$ cat config.mk
export PLATFORM = ihp-sg13g2
export DESIGN_NAME = alu_op_sequencer
export DESIGN_NICKNAME = d
export VERILOG_FILES = /design/src/rtl/alu_pkg.sv /design/src/rtl/alu_seq_watchdog.sv /design/src/rtl/alu_op_sequencer.sv
export SDC_FILE = /design/constraint.sdc
export NUM_CORES = 1
export LEC_CHECK = 0
export ABC_AREA = 0
export BUFFER_PORTS_ARGS = -buffer_cell sg13g2_buf_2
export CORE_ASPECT_RATIO = 1.4
export CORE_MARGIN = 17
export CORE_UTILIZATION = 40
export CTS_CLUSTER_DIAMETER = 150
export DETAILED_ROUTE_END_ITERATION = 10
export MAX_ROUTING_LAYER = Metal4
export PLACE_DENSITY_LB_ADDON = 0.1
export RECOVER_POWER = 100
export REMOVE_ABC_BUFFERS = 1
export SETUP_SLACK_MARGIN = 0.2
export SYNTH_ARGS = -nofsm -noshare
export SYNTH_HDL_FRONTEND = slang
export SYNTH_HIERARCHICAL = 1
export SYNTH_SLANG_ARGS = --single-unit
$ cat constraint.sdc
create_clock -name clk -period 2.9 [get_ports clk]
set_clock_uncertainty 0.05 [all_clocks]
set_input_delay 0.29 -clock clk [delete_from_list [all_inputs] [get_ports clk]]
set_output_delay 0.29 -clock clk [all_outputs]
set_load 0.005 [all_outputs]
$ cat src/rtl/alu_pkg.sv
// Shared types for the serial ALU core and its upstream sequencer.
// Op codes, sequencer states, request bundle and byte counts.
package alu_pkg;

  localparam int OPERAND_BYTES = 3;
  localparam int RESULT_BYTES  = 2;

  typedef enum logic [1:0] {
    OP_ADD      = 2'b00,
    OP_SUB      = 2'b01,
    OP_MUL_R4   = 2'b10,
    OP_DIV_SRT2 = 2'b11
  } op_e;

  typedef enum logic [2:0] {
    S_IDLE,
    S_START,
    S_LOAD_A,
    S_LOAD_Q,
    S_LOAD_M,
    S_WAIT,
    S_READ_LO,
    S_RESP
  } seq_state_e;

  // bytes[2]=A, bytes[1]=Q, bytes[0]=M, in core load order
  typedef struct packed {
    op_e                             op;
    logic [OPERAND_BYTES-1:0][7:0]   bytes;
  } req_t;

endpackage

$ cat src/rtl/alu_seq_watchdog.sv
// WAIT-state watchdog for the ALU sequencer.
// Clear on WAIT entry, count WAIT cycles, flag the LIMIT-th one.
module alu_seq_watchdog #(
  parameter int LIMIT = 64
) (
  input  logic clk,
  input  logic reset,
  input  logic clr,
  input  logic en,
  output logic expired
);

  localparam int CW = $clog2(LIMIT + 1);

  logic [CW-1:0] cnt_q;

  // expiry fires on the cycle the last allowed WAIT cycle is spent
  assign expired = en && (cnt_q == CW'(LIMIT - 1));

  // cycle counter, cleared ahead of each WAIT entry
  always_ff @(posedge clk) begin
    if (reset || clr) begin
      cnt_q <= '0;
    end else if (en) begin
      cnt_q <= cnt_q + 1'b1;
    end
  end

endmodule

$ cat src/rtl/alu_op_sequencer.sv
// Request/response front end for the byte-serial ALU core.
// Optional WAIT watchdog: define ALU_SEQ_TIMEOUT_EN.
module alu_op_sequencer
  import alu_pkg::*;
#(
  parameter int TIMEOUT_CYCLES = 64
) (
  input  logic        clk,
  input  logic        reset,
  input  logic        req_valid,
  output logic        req_ready,
  input  logic [1:0]  req_op,
  input  logic [15:0] req_opa,
  input  logic [7:0]  req_opb,
  output logic        rsp_valid,
  input  logic        rsp_ready,
  output logic [15:0] rsp_data,
  output logic        rsp_err,
  output logic        busy,
  output logic        BEGIN,
  output logic [1:0]  op_code,
  output logic [7:0]  inbus,
  input  logic [7:0]  outbus,
  input  logic        END,
  output logic        alu_reset
);

  if (TIMEOUT_CYCLES < 1) begin : g_bad_cfg
    $error("TIMEOUT_CYCLES must be at least 1");
  end

  seq_state_e                     state_q;
  req_t                           req_q;
  logic                           rdy_q;
  logic                           busy_q;
  logic                           begin_q;
  logic                           valid_q;
  logic [7:0]                     inbus_q;
  logic [7:0]                     hi_q;
  logic [RESULT_BYTES*8-1:0]      rsp_q;
  logic                           timeout;

`ifdef ALU_SEQ_TIMEOUT_EN
  logic err_q;
  logic abort_q;

  alu_seq_watchdog #(
    .LIMIT (TIMEOUT_CYCLES)
  ) u_wdog (
    .clk     (clk),
    .reset   (reset),
    .clr     (state_q == S_LOAD_M),
    .en      (state_q == S_WAIT),
    .expired (timeout)
  );

  assign rsp_err   = err_q;
  assign alu_reset = reset | abort_q;
`else
  assign timeout   = 1'b0;
  assign rsp_err   = 1'b0;
  assign alu_reset = reset;
`endif

  assign req_ready = rdy_q & ~reset;
  assign rsp_valid = valid_q;
  assign rsp_data  = rsp_q;
  assign busy      = busy_q;
  assign BEGIN     = begin_q;
  assign op_code   = req_q.op;
  assign inbus     = inbus_q;

  // sequencer FSM with all outputs registered
  always_ff @(posedge clk) begin
    if (reset) begin
      state_q <= S_IDLE;
      req_q   <= '0;
      rdy_q   <= 1'b0;
      busy_q  <= 1'b0;
      begin_q <= 1'b0;
      valid_q <= 1'b0;
      inbus_q <= 8'h00;
      hi_q    <= 8'h00;
      rsp_q   <= '0;
`ifdef ALU_SEQ_TIMEOUT_EN
      err_q   <= 1'b0;
      abort_q <= 1'b0;
`endif
    end else begin
      begin_q <= 1'b0;
`ifdef ALU_SEQ_TIMEOUT_EN
      abort_q <= 1'b0;
`endif
      unique case (state_q)
        S_IDLE: begin
          if (req_valid && rdy_q) begin
            req_q.op    <= op_e'(req_op);
            req_q.bytes <= {req_opa, req_opb};
            rdy_q       <= 1'b0;
            busy_q      <= 1'b1;
            begin_q     <= 1'b1;
            state_q     <= S_START;
          end else begin
            rdy_q <= 1'b1;
          end
        end
        S_START: begin
          inbus_q <= req_q.bytes[2];
          state_q <= S_LOAD_A;
        end
        S_LOAD_A: begin
          inbus_q <= req_q.bytes[1];
          state_q <= S_LOAD_Q;
        end
        S_LOAD_Q: begin
          inbus_q <= req_q.bytes[0];
          state_q <= S_LOAD_M;
        end
        S_LOAD_M: begin
          inbus_q <= 8'h00;
          state_q <= S_WAIT;
        end
        S_WAIT: begin
          if (END) begin
            hi_q    <= outbus;
            state_q <= S_READ_LO;
          end else if (timeout) begin
            rsp_q   <= '0;
            valid_q <= 1'b1;
`ifdef ALU_SEQ_TIMEOUT_EN
            err_q   <= 1'b1;
            abort_q <= 1'b1;
`endif
            state_q <= S_RESP;
          end
        end
        S_READ_LO: begin
          rsp_q   <= {hi_q, outbus};
          valid_q <= 1'b1;
          state_q <= S_RESP;
        end
        S_RESP: begin
          if (rsp_ready) begin
            valid_q  <= 1'b0;
            busy_q   <= 1'b0;
            rdy_q    <= 1'b1;
            req_q.op <= OP_ADD;
            rsp_q    <= '0;
`ifdef ALU_SEQ_TIMEOUT_EN
            err_q    <= 1'b0;
`endif
            state_q  <= S_IDLE;
          end
        end
        default: state_q <= S_IDLE;
      endcase
    end
  end

endmodule

# Word level (Yosys, flattened, before mapping)
# Index checks and enable logic that the tools add are counted.
# totals
reg_bits,65
in_bits,39
wordCells,55
output_inout_bits,32
# op_classes
n_mux,18
eq_ne,10
n_reduce_logical,12
n_bitwise,3
# ops
operator,count
case mux 16 bit (2 select lines),1
case mux 8 bit (4 select lines),1
2-to-1 mux 26 bit,1
case mux 3 bit (8 select lines),1
2-to-1 mux 16 bit,1
== test 3 bit (second input constant),4
2-to-1 mux 3 bit,3
AND reduction 2 bit,4
== test 3 x 2 -> 1 bit (second input constant),2
!= test 2 bit (second input constant),3
case mux 1 bit (2 select lines),3
AND reduction 3 bit,2
2-to-1 mux 1 bit,5
case mux 2 bit (2 select lines),1
nonzero test 2 bit,2
nonzero test 4 bit,1
== test 3 x 1 -> 1 bit (second input constant),1
zero test 3 bit,1
2-to-1 mux 2 bit,1
NOT 1 bit,2
OR reduction 2 bit,1
bitwise AND 1 bit,1
logical AND 1 bit,1

# Logic depth before layout (Yosys ltp)
# Gate-level depths: netlist (run 1).
# depth
depth_word,3
mapped_depth,6

# Least setup slack after synthesis (run 1)
# Ideal clock, no wire load.
# synth_path
path_kind,register to register
start,reg state_q[1]
end,reg req_q[10] (netlist name)
path_slack_ns,1.893
n_path_buf,3
stages_incl_launch_ff,7
setup_time_ns,0.122
arrival_time_ns,0.836
required_ns,2.728
period_less_slack_ns,1.007
cell_sequence,dfrbpq_1 -> buf_8 -> nor3_2 -> nor2b_2 -> buf_8 -> buf_16 -> mux2_1
# synth_between
elab_chain_len,2
# synth_rtl
element,line,source
"start, declared",alu_op_sequencer.sv:32,seq_state_e state_q;
"start signal, assigned",alu_op_sequencer.sv:76,state_q <= S_IDLE;
"start signal, assigned",alu_op_sequencer.sv:102,state_q <= S_START;
"start signal, assigned",alu_op_sequencer.sv:109,state_q <= S_LOAD_A;
zero test 3 bit,alu_op_sequencer.sv:94,unique case (state_q)
AND reduction 2 bit (no line),--,
"end, declared",alu_op_sequencer.sv:33,req_t req_q;
# No other way between the ends.
# A chain may end at the register's enable or synchronous reset.

# Final worst setup path (run 1)
# layout_path
start,reg state_q[1]
end,reg req_q[6] (netlist name)
# The elaborated chain is that of the path after synthesis.

==> results of run 1 <==
power by group through the flow:
stage	registers [uW]	clock network [uW]	logic [uW]
after global routing	1380	1240	419
after CTS	1380	1190	393
final	1380	1170	376
after floorplan	1400	0	232
after global placement	1390	0	386
after detailed placement	1390	0	390
cell usage after synthesis (2+ instances only):
| master | count | area [um^2] |
|---|---|---|
| nand3_1 | 9 | 81.65 |
| nor2b_1 | 50 | 453.6 |
| buf_16 | 2 | 90.72 |
| nor2_1 | 4 | 29.03 |
| buf_8 | 2 | 47.17 |
| a21o_1 | 2 | 25.40 |
| buf_1 | 23 | 166.9 |
| nor4_1 | 3 | 32.66 |
| o21ai_1 | 32 | 290.3 |
| or2_1 | 18 | 163.3 |
| nand2_1 | 13 | 94.35 |
| mux2_1 | 32 | 580.6 |
| nor3_1 | 6 | 54.43 |
| nand2b_1 | 12 | 108.9 |
| inv_1 | 20 | 108.9 |
| dfrbpq_1 | 65 | 3184 |
| a21oi_1 | 33 | 299.4 |
| nor2b_2 | 3 | 38.10 |
| a221oi_1 | 10 | 145.2 |
| and2_1 | 2 | 18.14 |
| buf_2 | 3 | 27.22 |
worst min-delay path: stages:
cell	delay, ns
buf_2	0.06
nand3_1	0.04
a21oi_1	0.05
per-stage QoR:
step / instances / instance area, um^2 / utilization (%) / power, uW / setup WS (ns)
2_1_floorplan: 385 / 6256 / - / 1636 / 1.451
3_3_place_gp: 489 / 7136 / 47.70 / 1775 / 1.406
3_5_place_dp: 489 / 7136 / 47.70 / 1779 / 1.391
4_1_cts: 521 / 7967 / 53.25 / 2966 / 1.429
5_1_grt: 521 / 7902 / 52.81 / 3044 / 1.084
6_report: 521 / 7902 / 52.81 / 2923 / 1.283
placed cells by master, fill, tap and decap left out, types with 16 or more instances in the layout:
| cell | n |
|---|---|
| tiehi | 65 |
| dfrbpq_1 | 65 |
| buf_2 | 39 |
| inv_1 | 35 |
| buf_16 | 16 |
| o21ai_1 | 32 |
| a21oi_1 | 33 |
| nor2b_1 | 51 |
| buf_1 | 65 |
| mux2_1 | 32 |
| or2_1 | 18 |
cell families after synthesis:
group / after synthesis / synth area share (%)
and+or+nand+nor: 124 / 18.39
AOI/OAI and AO/OA: 77 / 12.39
DFF: 65 / 51.88
buffers and inverters: 51 / 7.419
muxes: 32 / 9.459
other: 2 / 0.2365
xor gates and xnor gates: 1 / 0.2365
worst max-delay path by stage:
stage / cells past startpoint / endpoint / slack, ns
2_1_floorplan: 3 / req_q[0] / 1.45
3_3_place_gp: 6 / req_q[14] / 1.41
3_5_place_dp: 6 / req_q[6] / 1.39
4_1_cts: 5 / req_q[22] / 1.43
5_1_grt: 5 / req_q[6] / 1.08
6_report: 5 / req_q[6] / 1.28
routing by layer:
layer	part of all wire, %	wire, um
Metal2	58	6410
Metal3	41	4456
Metal4	0.89	98
Metal5	0	0
final cells by class:
class | count | area, um^2
clock buffer | 17 | 749.3
clock inverter | 15 | 81.65
fill | 900 | 7060
inverter | 20 | 108.9
multi-input combinational | 234 | 2473
sequential | 65 | 3184
tie | 66 | 479.0
timing repair buffer | 104 | 825.6
registers in the layout, summed over array words and instances (netlist names):
name	count
op_code	2
inbus	8
BEGIN	1
rsp_data	16
rsp_valid	1
rdy_q	1
hi_q	8
state_q	3
req_q	24
busy	1
==> impl_metrics.json, run 1 <==
{
  "outcome": "finished, violations left",
  "violations": "fanout limit",
  "grt_overflow": 0,
  "metal3_usage_pct": 9.186,
  "pwr-share-seq_pct": 47.0,
  "portBuffers": 69,
  "path_common_cell": "buf_1",
  "synth_area_per_cell_um2": 17.44,
  "metal4_usage_pct": 0,
  "antenna_found_initial": 0,
  "finalCritPeriodShare_pct": 55.77,
  "p_comb_share_pct": 12.9,
  "cts_hold_buf": 0,
  "worst-path-max-fanout": 8,
  "peakVddDrop_mv": 3.236,
  "cts_made_buffers": 17,
  "critical_path_class": "flop to flop",
  "ant_nets": 0,
  "ctsResizeCount": 0,
  "wl_per_cell_um": 21.05,
  "netlist_area_um2": 6138,
  "leakagePower_uw": 0.4740,
  "drtIter0Drc": 136,
  "clock-sinks": 65,
  "ios": 71,
  "tns_ns": 0,
  "hold_start": "outbus[2]",
  "cpPeakStageDelay_ns": 0.30,
  "cpMaxStageDelayCell": "nor2b_1",
  "rr_endpoint": "req_q[6]",
  "relSlewSlack_pct": 85.43,
  "vias": 2611,
  "grt_pass1_wl_mm": 17.74,
  "synth_flop_cell": "dfrbpq_1",
  "max_freq_mhz": 618.3,
  "yosys_warnings": 3,
  "die_area_um2": 25040,
  "whs_ns": 0.1291,
  "dp_hpwl_mm": 8.503,
  "drv_fanout": 1,
  "path_delay_family": "simple AND/OR/NAND/NOR gates",
  "rr_worst_depth": 5,
  "final-setup-viol-count": 0,
  "cap_violations": 0,
  "n_tap_cell": 0,
  "power.switching_uw": 552.8,
  "p_int_uw": 2370,
  "ys_ff_latch": 65,
  "drt-pass1-iter-count": 4,
  "gp_congestion": 0.6075,
  "hold_viol_final": 0,
  "drt_wl_total_mm": 10.97,
  "crit_chain": "nor3_1 > nor2b_1 > buf_1 > buf_1 > mux2_1",
  "hp-class": "primary input to flop",
  "grt_usage_pct": 8.905,
  "start_util_pct": 41.03,
  "n_antenna_cell": 0,
  "synthDistinctLibCells": 29,
  "drv_slew": 0,
  "cp-end-kind": "flop",
  "num_rows": 38,
  "dieHeight_um": 180.6,
  "h-tree-depth": 4,
  "grt_util_metal2_pct": 17.44,
  "synth_cells": 352,
  "placeableCoreArea_um2": 14960,
  "drc_errors": 0,
  "root_buffer": "buf_8",
  "cts_setup_buffers": 0,
  "cts_buffer_depth": 2,
  "grt-busiest-layer": "Metal2",
  "crit_buf_inv": 2,
  "worst_pin_slew_ns": 0.3654,
  "cp-start-kind": "flop",
  "synth.yosys.seq_area_share_pct": 51.88,
  "pwr-share-clk_pct": 40.1,
  "sw_frac_of_total_pct": 18.91,
  "cp.required_ns": 3.03,
  "tritoncts": "done",
  "p_per_area_nw_per_um2": 370.0,
  "grt_max_degree": 17,
  "critPathArrivalTime_ns": 1.74,
  "die-width_um": 138.7,
  "nets": 547,
  "reg2reg_from": "state_q[1]",
  "vias_per_cell": 5.012,
  "clk_latency_ns": 0.30,
  "holdPathStages": 3,
  "ff2ff_setup_slack_ns": 1.28,
  "syn_to_final_growth_pct": 28.73,
  "grt_pass1_vias": 2802,
  "startpoint": "state_q[1]",
  "clkTransAtPathRegs_ns": 0.03,
  "grt_setup_unrepaired": "false",
  "drive_gt1_share_pct": 11.13,
  "hold_path_end": "hi_q[2]",
  "fin_crit_ns": 1.617
}
(Power assumes the default switching activity.)
==> run 2: changes to the inputs <==
--- a/config.mk
+++ b/config.mk
@@ -5,7 +5,7 @@
 export SDC_FILE = /design/constraint.sdc
 export NUM_CORES = 1
 export LEC_CHECK = 0
-export ABC_AREA = 0
+export ABC_AREA = 1
 export BUFFER_PORTS_ARGS = -buffer_cell sg13g2_buf_2
 export CORE_ASPECT_RATIO = 1.4
 export CORE_MARGIN = 17
==> constraint.sdc (replaced) <==
create_clock -name clk -period 1.67 [get_ports clk]
set_clock_uncertainty 0.05 [all_clocks]
set_input_delay 0.167 -clock clk [delete_from_list [all_inputs] [get_ports clk]]
set_output_delay 0.167 -clock clk [all_outputs]
set_load 0.005 [all_outputs]
==> impl_metrics.json, run 2 <==
{
  "placeableCoreArea_um2": 13390,
  "drv_slew": 0,
  "finalCritPeriodShare_pct": 80.93,
  "synth_commonest_cells": "65 x dfrbpq_1, 47 x nor2_1, 43 x a21oi_1, 42 x inv_1, 37 x o21ai_1",
  "yosysTopAreaCell": "dfrbpq_1",
  "n_antenna_cell": 0,
  "ios": 71,
  "worst_pin_slew_ns": 0.2329,
  "synth_flop_cell": "dfrbpq_1",
  "cp.required_ns": 1.83,
  "netlist_area_um2": 5472,
  "syn_to_final_growth_pct": 36.54,
  "yosysMostFrequentCell": "dfrbpq_1",
  "cp-start-kind": "flop",
  "yosys_warnings": 3,
  "drt-metal2-wl_mm": 5.805,
  "n_tap_cell": 0,
  "start_util_pct": 40.87,
  "synthDistinctLibCells": 22,
  "hold_viol_final": 0,
  "whs_ns": 0.01102,
  "p_comb_share_pct": 20.0,
  "worst-path-max-fanout": 8,
  "final-setup-viol-count": 0,
  "grt_usage_pct": 9.357,
  "cap_violations": 0,
  "synth.yosys.seq_area_share_pct": 58.20,
  "grt_max_degree": 17,
  "final_cell_mix": "65 x dfrbpq_1, 65 x tiehi, 61 x buf_1, 57 x inv_1, 49 x nor2_1",
  "grt_pass1_vias": 2876,
  "clkTransAtPathRegs_ns": 0.03,
  "die_area_um2": 22900,
  "synth_cells": 343,
  "relSlewSlack_pct": 90.71,
  "power.switching_uw": 1097,
  "synth_area_per_cell_um2": 15.95,
  "drive_gt1_share_pct": 11.40,
  "p_int_uw": 3595,
  "vias_per_cell": 4.921,
  "ff2ff_setup_slack_ns": 0.32,
  "grt_pass1_wl_mm": 17.01,
  "ys_top_cells_by_area": "dfrbpq_1 58%, a21oi_1 7.1%, nor2_1 6.2%",
  "wl_metal3_mm": 4.393,
  "die-width_um": 132.9,
  "num_rows": 36,
  "dieHeight_um": 172.4,
  "grt_setup_unrepaired": "false",
  "root_buffer": "buf_4",
  "pwr-share-seq_pct": 54.2,
  "hp-class": "primary input to flop",
  "dr_wl_metal4_um": 125,
  "h-tree-depth": 4,
  "layout.cells.non_filler": 544,
  "antenna_found_initial": 0,
  "portBuffers": 69,
  "pwr-share-clk_pct": 25.8,
  "leakagePower_uw": 0.3999,
  "top_register": "req_q",
  "drc_errors": 0,
  "fillers": 799,
  "vias": 2677,
  "cts_setup_buffers": 0,
  "outcome": "finished, violations left",
  "critical_path_class": "flop to flop",
  "peakVddDrop_mv": 4.336,
  "critPathArrivalTime_ns": 1.51,
  "cts_made_buffers": 17,
  "fin_crit_ns": 1.352,
  "gp_congestion": 0.6369,
  "drv_fanout": 1,
  "violations": "fanout limit",
  "largest_reg_flops": 24,
  "drtIter0Drc": 101,
  "grt_overflow": 0,
  "tritoncts": "done",
  "clock-sinks": 65,
  "max_freq_mhz": 739.9,
  "p_per_area_nw_per_um2": 628.1,
  "cp-end-kind": "flop",
  "wl_per_cell_um": 18.98,
  "post-synth-top-area-fraction_pct": 58.20,
  "placedCellCount": 483,
  "nets": 570,
  "drt-pass1-iter-count": 4,
  "drt_wl_total_mm": 10.32,
  "sw_frac_of_total_pct": 23.38,
  "tns_ns": 0,
  "clk_latency_ns": 0.33,
  "cts_buffer_depth": 2,
  "ant_nets": 0,
  "ys_ff_latch": 65,
  "dp_hpwl_mm": 8.120
}
-- run 2: cell count changes in the layout (fill, tap and decap cells not counted), sizes merged, moves of 18 or more --
cell,change
or2,-18
mux2,-32
inv,+25
nand2,+18
nor2,+45
dlygate4sd3,+29
nor2b,-49
-- run 2: through the flow --
stage | power (uW) | worst slack, ns | area, um^2 | utilization [%]
6_report | 4693 | 0.3184 | 7472 | 55.80
2_1_floorplan | 3165 | 0.008830 | 5739 | -
5_1_grt | 4951 | 0.1792 | 7472 | 55.80
4_1_cts | 4766 | 0.3575 | 7539 | 56.30
3_3_place_gp | 3479 | 0.4157 | 6592 | 49.23
3_5_place_dp | 3495 | 0.3700 | 6592 | 49.23
-- run 2: final timing paths --
path / depth (start not counted) / to / from
hold / removal: 3 / req_q[1] / req_opb[1]
setup reg to reg: 8 / req_q[16] / state_q[0]
hold reg to reg: 2 / req_q[12] / req_q[12]
setup / recovery: 8 / req_q[16] / state_q[0]
-- run 2: cells by family (layout without fill, tap and decap cells) --
family | count (synthesis) | after routing | share of synthesized area (%)
flops | 65 | 65 | 58.20
other cells | 2 | 66 | 0.2653
simple gates | 111 | 111 | 16.78
compound gates | 96 | 96 | 16.44
buf+inv | 69 | 206 | 8.323
-- run 2: area by class of cell --
| class | count | area (um^2) | area share (%) |
|---|---|---|---|
| inverters | 45 | 257.6 | 3.448 |
| clock buffers | 17 | 391.9 | 5.245 |
| clock inverters | 15 | 81.65 | 1.093 |
| repair buffers | 129 | 1270 | 17.00 |
| flip-flops and latches | 65 | 3184 | 42.62 |
| multi-input cells | 207 | 1807 | 24.19 |
| tie cells | 66 | 479.0 | 6.411 |
-- run 2: critical path, cell delays in order (launching register included) --
cell	delay, ns
dfrbpq_1	0.24
nor2_1	0.10
inv_1	0.08
nor2_1	0.12
nand2_1	0.12
buf_1	0.17
buf_1	0.17
buf_1	0.11
a21oi_1	0.07
-- run 2: per-layer routing --
layer	vias up	part of all wire, %	track usage (%)
Metal1	1495	-	-
Metal2	1159	56	17.55
Metal3	23	43	10.22
Metal4	0	1.2	0
Metal5	-	0	-
-- run 2: power groups by stage --
stage	Clock [uW]	Combinational [uW]	Sequential [uW]
2_1_floorplan	0	614	2550
3_3_place_gp	0	917	2560
3_5_place_dp	0	925	2570
4_1_cts	1250	972	2550
5_1_grt	1310	1080	2560
6_report	1210	941	2540
-- run 2: timing repair --
item / 4_1_cts / 5_1_grt
hold endpoints to repair: 38 / 0
endpoints found under the setup margin: 0 / 0
resized for setup: 0 / 0
hold buffers: 29 / 0
==> run 3: changes to the inputs <==
==> constraint.sdc (replaced) <==
create_clock -name clk -period 1.1 [get_ports clk]
set_clock_uncertainty 0.05 [all_clocks]
set_input_delay 0.11 -clock clk [delete_from_list [all_inputs] [get_ports clk]]
set_output_delay 0.11 -clock clk [all_outputs]
set_load 0.005 [all_outputs]
==> impl_metrics.json, run 3 (synthesis results as in run 2) <==
{
  "grt_overflow": 0,
  "worst-path-max-fanout": 7,
  "violations": "fanout limit",
  "clkTransAtPathRegs_ns": 0.03,
  "crit_chain": "nor2_2 > inv_2 > nor2_2 > nand2_2 > buf_8 > buf_2 > o21ai_1 > a21oi_1",
  "vias": 2833,
  "drt-metal2-wl_mm": 6.655,
  "pwr-share-seq_pct": 51.4,
  "die_area_um2": 22900,
  "drtIter0Drc": 125,
  "p_int_uw": 5719,
  "cpMaxStageDelayCell": "dfrbpq_2",
  "finalCritPeriodShare_pct": 93.21,
  "start_util_pct": 40.87,
  "cp-start-kind": "flop",
  "fin_crit_ns": 1.025,
  "cp.required_ns": 1.27,
  "drv_fanout": 1,
  "grt_max_degree": 17,
  "clock-sinks": 65,
  "drv_slew": 0,
  "largest_reg_flops": 24,
  "antenna_found_initial": 0,
  "hold_viol_final": 0,
  "nets": 603,
  "cp-end-kind": "flop",
  "post-route-util_pct": 59.78,
  "peakVddDrop_mv": 9.554,
  "critical_path_class": "flop to flop",
  "path_common_cell": "nor2_2",
  "drive_gt1_share_pct": 18.02,
  "root_buffer": "buf_4",
  "outcome": "finished, violations left",
  "hp-class": "primary input to flop",
  "wl_per_cell_um": 19.42,
  "drt_wl_total_mm": 11.21,
  "cap_violations": 0,
  "pwr-share-clk_pct": 24.6,
  "h-tree-depth": 4,
  "power.switching_uw": 1792,
  "drt-pass1-iter-count": 4,
  "portBuffers": 69,
  "dp_hpwl_mm": 8.092,
  "cpPeakStageDelay_ns": 0.20,
  "cts_made_buffers": 17,
  "leakagePower_uw": 0.3818,
  "final_cell_mix": "65 x tiehi, 65 x buf_1, 61 x dfrbpq_1, 55 x inv_1, 53 x buf_2",
  "ios": 71,
  "ant_nets": 0,
  "tns_ns": 0,
  "p_per_area_nw_per_um2": 938.3,
  "relSlewSlack_pct": 92.10,
  "dr_wl_metal4_um": 193,
  "syn_to_final_growth_pct": 46.29,
  "fillers": 755,
  "placeableCoreArea_um2": 13390,
  "drc_errors": 0,
  "cts_buffer_depth": 2,
  "num_rows": 36,
  "top_register": "req_q",
  "die-width_um": 132.9,
  "grt_setup_unrepaired": "true",
  "wl_metal3_mm": 4.355,
  "gp_congestion": 0.6345,
  "grt_usage_pct": 10.08,
  "grt_pass1_vias": 2988,
  "n_tap_cell": 0,
  "vias_per_cell": 4.910,
  "p_comb_share_pct": 24.1,
  "tritoncts": "done",
  "dieHeight_um": 172.4,
  "sw_frac_of_total_pct": 23.86,
  "grt_pass1_wl_mm": 18.05,
  "n_antenna_cell": 0,
  "max_freq_mhz": 975.3,
  "critPathArrivalTime_ns": 1.20,
  "final-setup-viol-count": 0,
  "clk_latency_ns": 0.34,
  "worst_pin_slew_ns": 0.1981
}
## run 3: cell types whose count changed in the layout (fill, tap and decap cells not counted), sizes merged
cell,change
buf,+27
dlygate4sd3,+6
## run 3: stage by stage
| step | power (uW) | cell area (um^2) | hold slack [ns] | instances | setup slack (ns) |
|---|---|---|---|---|---|
| 2_1_floorplan | 4806 | 5739 | 0.1159 | 383 | -0.5612 |
| 3_3_place_gp | 5370 | 6751 | 0.2272 | 493 | 0.03073 |
| 3_5_place_dp | 5392 | 6751 | 0.2300 | 493 | -0.01251 |
| 4_1_cts | 7621 | 8147 | 0.0002544 | 574 | 0.1091 |
| 5_1_grt | 7945 | 8005 | 0.008871 | 577 | 0.002463 |
| 6_report | 7511 | 8005 | 0.01217 | 577 | 0.07467 |
## run 3: layout make-up
cell class                      count  area, um^2  share of cell area [%]
Multi-Input combinational cell    207        1869                   23.35
Clock inverter                     15       81.65                   1.020
Clock buffer                       17       391.9                   4.896
Inverter                           45       264.9                   3.309
Tie cell                           66       479.0                   5.984
Sequential cell                    65        3192                   39.87
Timing Repair Buffer              162        1727                   21.58
## run 3: path summary, 6_finish.rpt
kind | cells after the start | to | from | slack, ns
worst min register to register | 2 | req_q[9] | req_q[9] | 0.24
worst max register to register | 8 | req_q[13] | state_q[0] | 0.07
worst min-delay path | 3 | rsp_data[14] | reset | 0.01
worst max-delay path | 8 | req_q[13] | state_q[0] | 0.07
## run 3: metal layers
layer	share of wire [%]	track usage, %
Metal3	39	10.00
Metal2	59	20.27
Metal4	1.7	0
Metal5	0	-
## run 3: worst max-delay path: cells and delay by family, from the launching register on
kind | cells | cell delay (ns)
buf+inv | 3 | 0.24
flops | 1 | 0.20
simple gates | 3 | 0.23
compound gates | 2 | 0.18
## run 3: timing repair
action                                 in CTS  in global routing
endpoints found under the hold margin      45                  0
hold buffers                               35                  0
setup endpoints to repair                  65                 66
setup buffers                              14                  3
pin swaps                                  10                 13
resized for setup                          45                 11
## run 3: power groups by stage
| stage | logic (uW) | registers (uW) | clock network (uW) |
|---|---|---|---|
| 2_1_floorplan | 932 | 3870 | 0 |
| 3_3_place_gp | 1490 | 3880 | 0 |
| 3_5_place_dp | 1510 | 3880 | 0 |
| 4_1_cts | 1860 | 3860 | 1900 |
| 5_1_grt | 2060 | 3880 | 2000 |
| 6_report | 1810 | 3860 | 1850 |
